`config.mk`:
```
export PLATFORM = ihp-sg13g2
export DESIGN_NAME = fetch_unit
export DESIGN_NICKNAME = d
export VERILOG_FILES = /design/src/rtl/fetch_unit.sv
export SDC_FILE = /design/constraint.sdc
export NUM_CORES = 1
export LEC_CHECK = 0
export ABC_AREA = 1
export BUFFER_PORTS_ARGS = -buffer_cell sg13g2_buf_2
export CORE_MARGIN = 20
export CORE_UTILIZATION = 57
export DETAILED_ROUTE_END_ITERATION = 16
export GPL_ROUTABILITY_DRIVEN = 0
export GPL_TIMING_DRIVEN = 0
export PLACE_DENSITY = 0.82
export SLEW_MARGIN = 15
export SYNTH_ARGS = -nofsm -noshare
export SYNTH_HDL_FRONTEND = slang
export SYNTH_SLANG_ARGS = --single-unit
```
`constraint.sdc`:
```
create_clock -name clk -period 2.8 [get_ports clk]
set_clock_uncertainty 0.2 [all_clocks]
set_input_delay 0.56 -clock clk [delete_from_list [all_inputs] [get_ports clk]]
set_output_delay 0.56 -clock clk [all_outputs]
set_load 0.05 [all_outputs]
```
`src/rtl/fetch_unit.sv`:
```
// MIPS-R2000 IF stage: owns the PC, fetches over req/ack and drives IF/ID; result lands one cycle after ack.
// Stall parks an acked word in a skid register and drops imem_req; redirects during an open request drain it first.
module fetch_unit #(
  parameter logic [31:0] RESET_PC = 32'h0000_0000
) (
  input  logic        clk,
  input  logic        rst_n,
  input  logic        stall,
  input  logic        redirect,
  input  logic [31:0] redirect_pc,
  output logic        imem_req,
  output logic [31:0] imem_addr,
  input  logic        imem_ack,
  input  logic [31:0] imem_rdata,
  output logic [31:0] inst_out,
  output logic [31:0] pc_out,
  output logic        inst_valid,
  output logic        fetch_exception
);

  typedef enum logic [1:0] {
    ST_ISSUE = 2'd0,
    ST_DRAIN = 2'd1,
    ST_HOLD  = 2'd2
  } state_t;

  state_t      state_q, state_d;
  logic [31:0] pc_q, pc_d;
  logic [31:0] pending_pc_q, pending_pc_d;
  logic [31:0] skid_inst_q, skid_inst_d;
  logic [31:0] skid_pc_q, skid_pc_d;
  logic [31:0] inst_q, inst_d;
  logic [31:0] ifid_pc_q, ifid_pc_d;
  logic        valid_q, valid_d;
  logic        exc_q, exc_d;

  logic        redir_ok;
  logic [31:0] pc_plus4;

  // A misaligned target is dropped on the floor; only the exception pulse remains.
  assign redir_ok = redirect && (redirect_pc[1:0] == 2'b00);
  assign exc_d    = redirect && (redirect_pc[1:0] != 2'b00);
  assign pc_plus4 = pc_q + 32'd4;

  always_ff @(posedge clk) begin
    if (!rst_n) begin
      state_q      <= ST_ISSUE;
      pc_q         <= RESET_PC;
      pending_pc_q <= 32'h0;
      skid_inst_q  <= 32'h0;
      skid_pc_q    <= 32'h0;
      inst_q       <= 32'h0;
      ifid_pc_q    <= 32'h0;
      valid_q      <= 1'b0;
      exc_q        <= 1'b0;
    end else begin
      state_q      <= state_d;
      pc_q         <= pc_d;
      pending_pc_q <= pending_pc_d;
      skid_inst_q  <= skid_inst_d;
      skid_pc_q    <= skid_pc_d;
      inst_q       <= inst_d;
      ifid_pc_q    <= ifid_pc_d;
      valid_q      <= valid_d;
      exc_q        <= exc_d;
    end
  end

  always_comb begin
    state_d = state_q;
    case (state_q)
      ST_ISSUE: begin
        if (imem_ack) begin
          if (!redir_ok && stall) state_d = ST_HOLD;
        end else if (redir_ok) begin
          state_d = ST_DRAIN;
        end
      end
      ST_DRAIN: if (imem_ack) state_d = ST_ISSUE;
      ST_HOLD:  if (redir_ok || !stall) state_d = ST_ISSUE;
      default:  state_d = ST_ISSUE;
    endcase
  end

  // pc still names the outstanding request while draining, so the address is pc in both fetch states.
  always_comb begin
    imem_req  = rst_n && (state_q != ST_HOLD);
    imem_addr = pc_q;
  end

  always_comb begin
    pc_d         = pc_q;
    pending_pc_d = pending_pc_q;
    skid_inst_d  = skid_inst_q;
    skid_pc_d    = skid_pc_q;
    inst_d       = inst_q;
    ifid_pc_d    = ifid_pc_q;
    valid_d      = valid_q;
    case (state_q)
      ST_ISSUE: begin
        if (imem_ack) begin
          if (redir_ok) begin
            pc_d    = redirect_pc;
            valid_d = 1'b0;
          end else if (stall) begin
            skid_inst_d = imem_rdata;
            skid_pc_d   = pc_plus4;
            pc_d        = pc_plus4;
          end else begin
            inst_d    = imem_rdata;
            ifid_pc_d = pc_plus4;
            valid_d   = 1'b1;
            pc_d      = pc_plus4;
          end
        end else if (redir_ok) begin
          pending_pc_d = redirect_pc;
          valid_d      = 1'b0;
        end else if (!stall) begin
          valid_d = 1'b0;
        end
      end
      ST_DRAIN: begin
        valid_d = 1'b0;
        if (redir_ok) pending_pc_d = redirect_pc;
        if (imem_ack) pc_d = redir_ok ? redirect_pc : pending_pc_q;
      end
      ST_HOLD: begin
        if (redir_ok) begin
          pc_d    = redirect_pc;
          valid_d = 1'b0;
        end else if (!stall) begin
          inst_d    = skid_inst_q;
          ifid_pc_d = skid_pc_q;
          valid_d   = 1'b1;
        end
      end
      default: ;
    endcase
  end

  assign inst_out        = inst_q;
  assign pc_out          = ifid_pc_q;
  assign inst_valid      = valid_q;
  assign fetch_exception = exc_q;

endmodule
```
# --- After elaboration in Yosys (flattened, before gate mapping) ---
# Cells that the tools add are included.
totals:
  in_bits: 69
  mem_bits_ro: 0
  elab_cells: 77
  reg_bits: 196
  ramBits: 0
  n_memories: 0
  latchBits: 0
classes:
  mul: 0
  addsub: 1
  n_div: 0
  eq_ne: 15
  n_reduce_logical: 19
  n_bitwise: 1
  shifts: 0
  mux: 32
  order_cmp: 0
op_table:
  columns: ["op", "n"]
  rows:
  - ["32-bit 2-to-1 mux", 16]
  - ["32-bit one-hot mux with 2 select lines", 3]
  - ["32-bit one-hot mux with 3 select lines", 1]
  - ["32-bit by 3-bit adder with 32-bit output (second input constant)", 1]
  - ["2-bit != test (second input constant)", 10]
  - ["4-bit AND reduction", 3]
  - ["2-bit 2-to-1 mux", 5]
  - ["3-bit != test (second input constant)", 2]
  - ["2-bit one-hot mux with 3 select lines", 1]
  - ["6-bit AND reduction", 1]
  - ["2-bit nonzero test", 3]
  - ["1-bit 2-to-1 mux", 5]
  - ["1-bit logical AND", 4]
  - ["2-bit zero test", 2]
  - ["4-bit != test (second input constant)", 1]
  - ["2-bit AND reduction", 2]
  - ["1-bit one-hot mux with 3 select lines", 1]
  - ["3-bit nonzero test", 1]
  - ["2-bit by 1-bit == test with 1-bit output (second input constant)", 1]
  - ["2-bit == test (second input constant)", 1]
  - ["1-bit zero test", 2]
  - ["1-bit logical OR", 1]
  - ["1-bit NOT", 1]

# --- Longest topological paths before layout ---
# Gate-level depths: netlist (run 1).
depth:
  depth_word: 7
  ltp_mapped: 15

# --- Worst setup path before layout (run 1) ---
# No wires, ideal clock.
synth_timing:
  path_kind: "register to register"
  from: "register pc_q[2] (netlist: imem_addr[2])"
  to: "register pc_q[29] (netlist: imem_addr[29])"
  path_slack_ns: 0.462
  t_required_ns: 2.477
  stages_incl_launch_ff: 16
  synth_period_minus_slack_ns: 2.338
  arrival_ns: 2.015
  n_path_buf: 1
  setup_ns: 0.123
  path_cell_list: "dfrbpq_1 nand2_2 nor3_2 nand4_1 buf_4 nor3_2 nand3_1 nor3_2 nand3_1 nor3_2 nand3_1 nand2_2 nand3_1 nand2_1 nand2_2 a21oi_2"
synth_between:
  elab_chain_cells: 4
synth_rtl:
  columns: ["element", "line", "text"]
  rows:
  - ["from (decl)", "28", "logic [31:0] pc_q, pc_d;"]
  - ["from (signal assigned)", "58", "pc_q <= pc_d;"]
  - ["32-bit by 3-bit adder with 32-bit output", "43", "assign pc_plus4 = pc_q + 32'd4;"]
  - ["32-bit 2-to-1 mux", "102", "if (redir_ok) begin"]
  - ["32-bit 2-to-1 mux", "101", "if (imem_ack) begin"]
  - ["32-bit one-hot mux with 3 select lines", "99", "case (state_q)"]
# Every way passes these cells. The select of a mux whose other input is x is not followed.
# A chain may end at the register's enable or synchronous reset.

# --- Final worst setup path (run 1) ---
layout_timing:
  from: "register pc_q[2] (netlist: imem_addr[2])"
  to: "register ifid_pc_q[29] (netlist: pc_out[29])"
layout_between:
  elab_chain_cells: 5
layout_rtl:
  columns: ["element", "line", "text"]
  rows:
  - ["32-bit by 3-bit adder with 32-bit output", "43", null]
  - ["32-bit 2-to-1 mux", "105", "end else if (stall) begin"]
  - ["32-bit 2-to-1 mux", "102", null]
  - ["32-bit 2-to-1 mux", "101", null]
  - ["32-bit one-hot mux with 2 select lines", "99", null]
  - ["to (signal assigned)", "63", "ifid_pc_q <= ifid_pc_d;"]
  - ["to (decl)", "33", "logic [31:0] ifid_pc_q, ifid_pc_d;"]
# Every way passes these cells. The select of a mux whose other input is x is not followed.

==> reports/metrics.yaml, run 1 <==
die_width_um: 219
vias: 10544
end_kind: "register"
finalSetupTns_ns: 0
diodes: 0
final-hold-violation-count: 0
dp_hpwl_mm: 40.5
r2r_setup_slack_ns: 0.04
port_buffers: 166
track_usage: 0.139
status: "finished with violations"
synth.top_cells.by_count: "o21ai_1 (215), a21oi_1 (213), dfrbpq_1 (196)"
metal3_length_mm: 21.2
synth-seq-cells: 196
ys_seq_area_frac: 0.525
powerDensity_nw_per_um2: 319
synth_top_area_frac: 0.525
ioPinCount: 168
dpl_worst_slack_ns: -0.00991
crit_fanout: 6
fin_crit_sh: 0.987
antenna_found_initial: 0
cts_buffers: 49
syn_area_per_cell_um2: 15.3
crit_arrival_ns: 2.81
violations: "max-fanout violations"
cts_buffer_depth: 3
cts_tree: "done"
n_tap_cell: 0
yosysTopAreaCell: "dfrbpq_1"
postRouteAntennaNets: 0
firstDrtPassIters: 4
grt_overflow: 0
max_freq_ghz: 0.362
r2r_cells: 16
cts.sinks: 196
cts-htree-levels: 5
netlist_instances: 1196
power_w: 0.00752
yosysWarnings: 1
grt_pass1_vias: 10113
rr_startpoint: "imem_addr[2]"
wirelength_metal2_mm: 24.3
num-nets-final: 1785
postRouteWirelength_mm: 51.4
required_ns: 2.84
period_needed_ns: 2.76
setup_ws_ns: 0.0373
route.detailed.drc: 0
start_util: 0.589
synth.area.top_cells: "dfrbpq_1 (53%), o21ai_1 (11%), a21oi_1 (11%)"
max_slew_margin: 0.879
routed-wl-metal4_mm: 5.82
drv_slew: 0
path_class: "register to register"
min_path_type: "register to register"
fillCellCount: 1402
netlist_area_um2: 18300
die_h_um: 219
syn_to_final_growth_pct: 28.7
num_rows: 46
drt_iter0_markers: 834
coreArea_um2: 31000
die_area_um2: 48000
setup_viol: 0
drive_above_1_share: 0.138
synthFlopType: "dfrbpq_1"
r2r_end: "pc_out[29]"
drv_cap: 0
wire_per_inst_um: 29.9
yosysUniqueCellTypes: 28
worstHoldStart: "pending_pc_q[20]"
drv_fanout: 1
grt_max_degree: 17
via_per_inst: 6.14
p_leak_nw: 611
start_kind: "register"
crit_path_start: "imem_addr[2]"
crit_path_end: "pc_out[29]"
root_buffer: "buf_8"
synthMostInstantiatedCell: "o21ai_1"
insertion_delay_ns: 0.37
path_clk_slew_ns: 0.03
ir_drop_v: 0.00691
grt_pass1_wl_mm: 75.1
worst_pin_slew_ns: 0.303
layer usage:
metal   GRT usage  up-vias  share of wire
Metal1          -     5088              -
Metal2      0.351     4756           0.47
Metal3      0.204      684           0.41
Metal4     0.0210       16           0.11
Metal5          0        -         0.0027
worst min-delay path by stage:
stage          slack, ns          endpoint  cells after the start
6_report            0.09  pending_pc_q[20]                      2
5_1_grt             0.11    skid_inst_q[5]                      2
4_1_cts             0.09  pending_pc_q[17]                      2
3_5_place_dp        0.07   pending_pc_q[0]                      2
3_3_place_gp        0.07   pending_pc_q[0]                      2
2_1_floorplan       0.06   pending_pc_q[0]                      2
layout make-up:
cell class	count	area [um^2]	share of cell area
clock buffer	49	1500	0.0639
timing repair buffer	274	2310	0.0980
buffer	101	795	0.0338
tie	196	1420	0.0604
sequential	196	9600	0.408
multi-input combinational	756	7110	0.302
clock inverter	4	21.8	0.000925
inverter	142	773	0.0328
power breakdown:
group	internal, W	switching [W]
combinational	0.000237	0.000607
sequential	0.00401	0.0000683
clock	0.00170	0.000891
total	0.00595	0.00157
cell families (layout without fill, tap and decap cells):
group | after synthesis | count (layout) | share of synthesized area
XOR/XNOR | 19 | 19 | 0.0151
AND/OR/NAND/NOR | 221 | 221 | 0.0956
other | 1 | 196 | 0.000397
buffers and inverters | 243 | 570 | 0.0858
flip-flops | 196 | 196 | 0.525
AO/OA/AOI/OAI | 516 | 516 | 0.278
cell usage in the layout, fill, tap and decap left out, types with 4 or more instances in the layout:
cell / instances
a22oi_1: 8
nand2_1: 84
a221oi_1: 47
nor3_1: 7
nand2_2: 5
tiehi: 196
nand3_1: 15
nor2_1: 90
a21oi_2: 4
buf_1: 203
xnor2_1: 16
nor3_2: 5
buf_16: 17
a21oi_1: 213
buf_2: 167
dfrbpq_1: 196
buf_8: 34
nor2b_1: 4
o21ai_1: 215
inv_1: 146
a21o_1: 29
state kept, by name, summed over array words and instances, names as in the netlist:
| name | cells |
|---|---|
| pending_pc_q | 32 |
| pc_out | 32 |
| inst_out | 32 |
| state_q | 2 |
| fetch_exception | 1 |
| inst_valid | 1 |
| skid_inst_q | 32 |
| imem_addr | 32 |
| skid_pc_q | 32 |
through the flow:
step / cell area [um^2] / utilization / hold WS (ns) / std cells
2_1_floorplan: 19700 / - / 0.0589 / 1391
5_1_grt: 23500 / 0.758 / 0.105 / 1718
3_3_place_gp: 21200 / 0.683 / 0.0697 / 1557
6_report: 23500 / 0.758 / 0.0885 / 1718
3_5_place_dp: 21900 / 0.705 / 0.0711 / 1652
4_1_cts: 23400 / 0.754 / 0.0886 / 1706
what timing repair did:
action	4_1_cts	5_1_grt
setup buffers	1	12
pin swaps	1	8
endpoints found under the setup margin	2	18
gates resized for setup	0	1
hold buffers	0	0
critical path, stage by stage (launching register included):
cell      delay, ns
dfrbpq_1       0.28
nand2_2        0.12
nor3_2         0.20
nand4_1        0.14
buf_4          0.12
nor3_2         0.16
nand3_1        0.21
nor3_2         0.19
nand3_1        0.22
nor3_2         0.15
buf_8          0.11
nand3_1        0.13
nand2_2        0.06
nand2_1        0.15
nand2_1        0.08
nand2b_2       0.05
a21oi_2        0.05
No activity file was read; power rests on OpenSTA's default activity.
==> run 2, diff against run 1 <==
- ABC_AREA: 1 -> not set
- CORE_UTILIZATION: 57 -> 58
==> run 2 against run 1 <==
Net effect: the run still ends with max-fanout violations unresolved; synthesized cell count increased by 4.7%; first-iteration DRC count down 16%; power shrank 0.44%; final area rose by 5.7%; area after synthesis up 7.8%; maximum frequency up 27%; final cell count grew 2.8%; sequential cell count did not move; worst hold slack got worse by 0.0010 ns; clock-buffer cell count unchanged; sequential power about the same; critical endpoint is now pc_out[28].
==> reports/metrics.yaml, run 2 <==
crit_fanout: 8  # was 6
netlist_area_um2: 19700  # was 18300 um^2
drive_above_1_share: 0.141  # was 0.138
power.internal_w: 0.00597  # was 0.00595 W
violations: "max-fanout violations"  # unchanged
die_h_um: 224  # was 219 um
ir_drop_v: 0.0276  # was 0.00691 V
rsz0062_at_grt: "no"
cts_tree: "done"  # unchanged
via_per_inst: 6.14  # about the same
synth_compound_area_frac: 0.134  # was 0.278
cts_buffer_depth: 3  # unchanged
num-nets-final: 1833  # was 1785
postRouteWirelength_mm: 50.7  # was 51.4 mm
cpLargestDelayFamily: "buffers and inverters"  # was simple AND/OR/NAND/NOR gates
wirelength_metal2_mm: 24.1  # was 24.3 mm
fillCellCount: 1498  # was 1402
crit_path_top_delay_cell: "buf_1"  # was dfrbpq_1
max_stage_delay_ns: 0.23  # was 0.28 ns
finalSetupTns_ns: 0  # unchanged
synth-seq-cells: 196  # unchanged
grt_max_degree: 17  # unchanged
synth.top_cells.by_count: "dfrbpq_1 (196), a21oi_1 (134), nand2_1 (130)"  # was o21ai_1 (215), a21oi_1 (213), dfrbpq_1 (196)
required_ns: 2.83  # was 2.84 ns
powerDensity_nw_per_um2: 301  # was 319 nW/um^2
n_tap_cell: 0  # unchanged
synth.area.top_cells: "dfrbpq_1 (49%), mux2_1 (7.2%), a21oi_1 (6.2%)"  # was dfrbpq_1 (53%), o21ai_1 (11%), a21oi_1 (11%)
fin_crit_sh: 0.776  # was 0.987
status: "finished with violations"  # unchanged
synth_comb_area_leader: "simple AND/OR/NAND/NOR gates"  # was compound AO/OA/AOI/OAI gates
root_buffer: "buf_8"  # unchanged
r2r_cells: 10  # was 16
drv_cap: 0  # unchanged
crit_arrival_ns: 2.21  # was 2.81 ns
p_leak_nw: 682  # was 611 nW
ys_seq_area_frac: 0.487  # was 0.525
power_switching_w: 0.00152  # was 0.00157 W
die_width_um: 224  # was 219 um
num_rows: 48  # was 46
netlist_instances: 1252  # was 1196
final_util: 0.746  # was 0.758
cts_buffers: 49  # unchanged
track_usage: 0.132  # was 0.139
dp_hpwl_mm: 41.4  # was 40.5 mm
postRouteAntennaNets: 0  # unchanged
path_buf_inv: 7  # was 2
vias: 10843  # was 10544
grt_pass1_wl_mm: 75.9  # was 75.1 mm
rr_startpoint: "imem_addr[2]"  # unchanged
insertion_delay_ns: 0.38  # was 0.37 ns
crit_chain: "buf_2, buf_2, buf_1, a21oi_1, and2_1, buf_2, buf_1, buf_1, buf_1, mux2_1, o21ai_1"  # was nand2_2, nor3_2, nand4_1, buf_4, nor3_2, nand3_1, nor3_2, nand3_1, nor3_2, buf_8, nand3_1, nand2_2, nand2_1, nand2_1, nand2b_2, a21oi_2
mostFrequentLayoutCells: "dfrbpq_1 (196), tiehi (196), buf_1 (194)"  # was o21ai_1 (215), a21oi_1 (213), buf_1 (203)
synthFlopType: "dfrbpq_1"  # unchanged
seq_power_share: 0.541  # was 0.543
clockPowerShare: 0.343  # was 0.345
setup_viol: 0  # unchanged
yosys.area_share.simple: 0.225  # was 0.0956
start_kind: "input port"  # was register
cp_num_cells: 11  # was 16
cts-htree-levels: 5  # unchanged
wire_per_inst_um: 28.7  # was 29.9 um
syn_area_per_cell_um2: 15.7  # was 15.3 um^2
min_path_type: "register to register"  # unchanged
drv_fanout: 1  # unchanged
cts_hold_buf: 0  # unchanged
crit_path_start: "redirect"  # was imem_addr[2]
pwr-share-comb: 0.116  # was 0.112
path_class: "input port to register"  # was register to register
r2r_end: "imem_addr[30]"  # was pc_out[29]
diodes: 0  # unchanged
top_layer: "Metal5"  # unchanged
coreArea_um2: 33400  # was 31000 um^2
post_synth_mux_area_share: 0.0718  # was 0
antenna_found_initial: 0  # unchanged
syn_to_final_growth_pct: 26.2  # was 28.7%
swShare: 0.203  # was 0.208
postCtsSetupBuffers: 0  # was 1
yosysUniqueCellTypes: 32  # was 28
yosysWarnings: 1  # unchanged
crit_path_end: "pc_out[28]"  # was pc_out[29]
grt_overflow: 0  # unchanged
period_needed_ns: 2.17  # was 2.76 ns
max_freq_ghz: 0.460  # was 0.362 GHz
ioPinCount: 168  # unchanged
cp_common_cell: "buf_1"  # was nor3_2
die_area_um2: 50300  # was 48000 um^2
start_util: 0.591  # was 0.589
routed-wl-metal4_mm: 4.65  # was 5.82 mm
grt_pass1_vias: 10635  # was 10113
synth_xor_area_frac: 0.0214  # was 0.0151
path_clk_slew_ns: 0.03  # about the same
r2r_setup_slack_ns: 0.63  # was 0.04 ns
drt_iter0_markers: 701  # was 834
metal3_length_mm: 21.9  # was 21.2 mm
route.detailed.drc: 0  # unchanged
synth_top_area_frac: 0.487  # was 0.525
seqCellArea_um2: 9600  # unchanged
yosysTopAreaCell: "dfrbpq_1"  # unchanged
worst_pin_slew_ns: 0.514  # was 0.303 ns
multi_input_area_um2: 8910  # was 7110 um^2
final-hold-violation-count: 0  # unchanged
port_buffers: 165  # was 166
synthMostInstantiatedCell: "dfrbpq_1"  # was o21ai_1
max_slew_margin: 0.795  # was 0.879
cts.sinks: 196  # unchanged
drv_slew: 0  # unchanged
end_kind: "register"  # unchanged
cts_resized: 0  # unchanged
firstDrtPassIters: 4  # unchanged
run 2: power groups by stage:
stage                     registers (W)  clock network [W]  logic (W)
after floorplan                 0.00422                  0   0.000398
after global placement          0.00407                  0   0.000792
after detailed placement        0.00408                  0   0.000849
after CTS                       0.00405            0.00257   0.000854
after global routing            0.00406            0.00268   0.000938
final                           0.00405            0.00256   0.000868
run 2: kinds of logic after synthesis:
kind of cell	Yosys count
AO/OA/AOI/OAI	276
XOR/XNOR	29
buffers and inverters	161
flip-flops	196
multiplexers	78
other	1
AND/OR/NAND/NOR	511
run 2: final cells by class:
type                    count  area share
clock buffers              49      0.0605
plain buffers             122      0.0390
inverters                  39     0.00853
flip-flops and latches    196       0.386
repair buffers            266      0.0896
multi-input cells         894       0.358
clock inverters             4    0.000875
tie cells                 196      0.0572
run 2: layer usage:
| metal | vias to the layer above | GRT usage |
|---|---|---|
| Metal4 | 10 | 0.0143 |
| Metal2 | 4927 | 0.327 |
| Metal1 | 5337 | - |
| Metal5 | - | 0 |
| Metal3 | 569 | 0.201 |
run 2: per-stage QoR:
stage                     power [W]  cell area [um^2]  instances  hold WS [ns]  worst slack, ns
after floorplan             0.00462             21100       1447        0.0591             1.05
after global placement      0.00487             22600       1612        0.0708            0.700
after detailed placement    0.00493             23300       1710        0.0733            0.315
after CTS                   0.00748             24900       1763        0.0838            0.681
after global routing        0.00768             24900       1766         0.102            0.538
final                       0.00748             24900       1766        0.0875            0.627
run 2: how the worst min path moves through the flow:
stage                                from         endpoint  slack [ns]  cells after the start
after floorplan           pending_pc_q[0]  pending_pc_q[0]        0.06                      1
after global placement    pending_pc_q[0]  pending_pc_q[0]        0.07                      1
after detailed placement  pending_pc_q[0]  pending_pc_q[0]        0.07                      1
after CTS                 pending_pc_q[0]  pending_pc_q[0]        0.08                      1
after global routing            pc_out[8]        pc_out[8]        0.10                      2
final                     pending_pc_q[0]  pending_pc_q[0]        0.09                      1
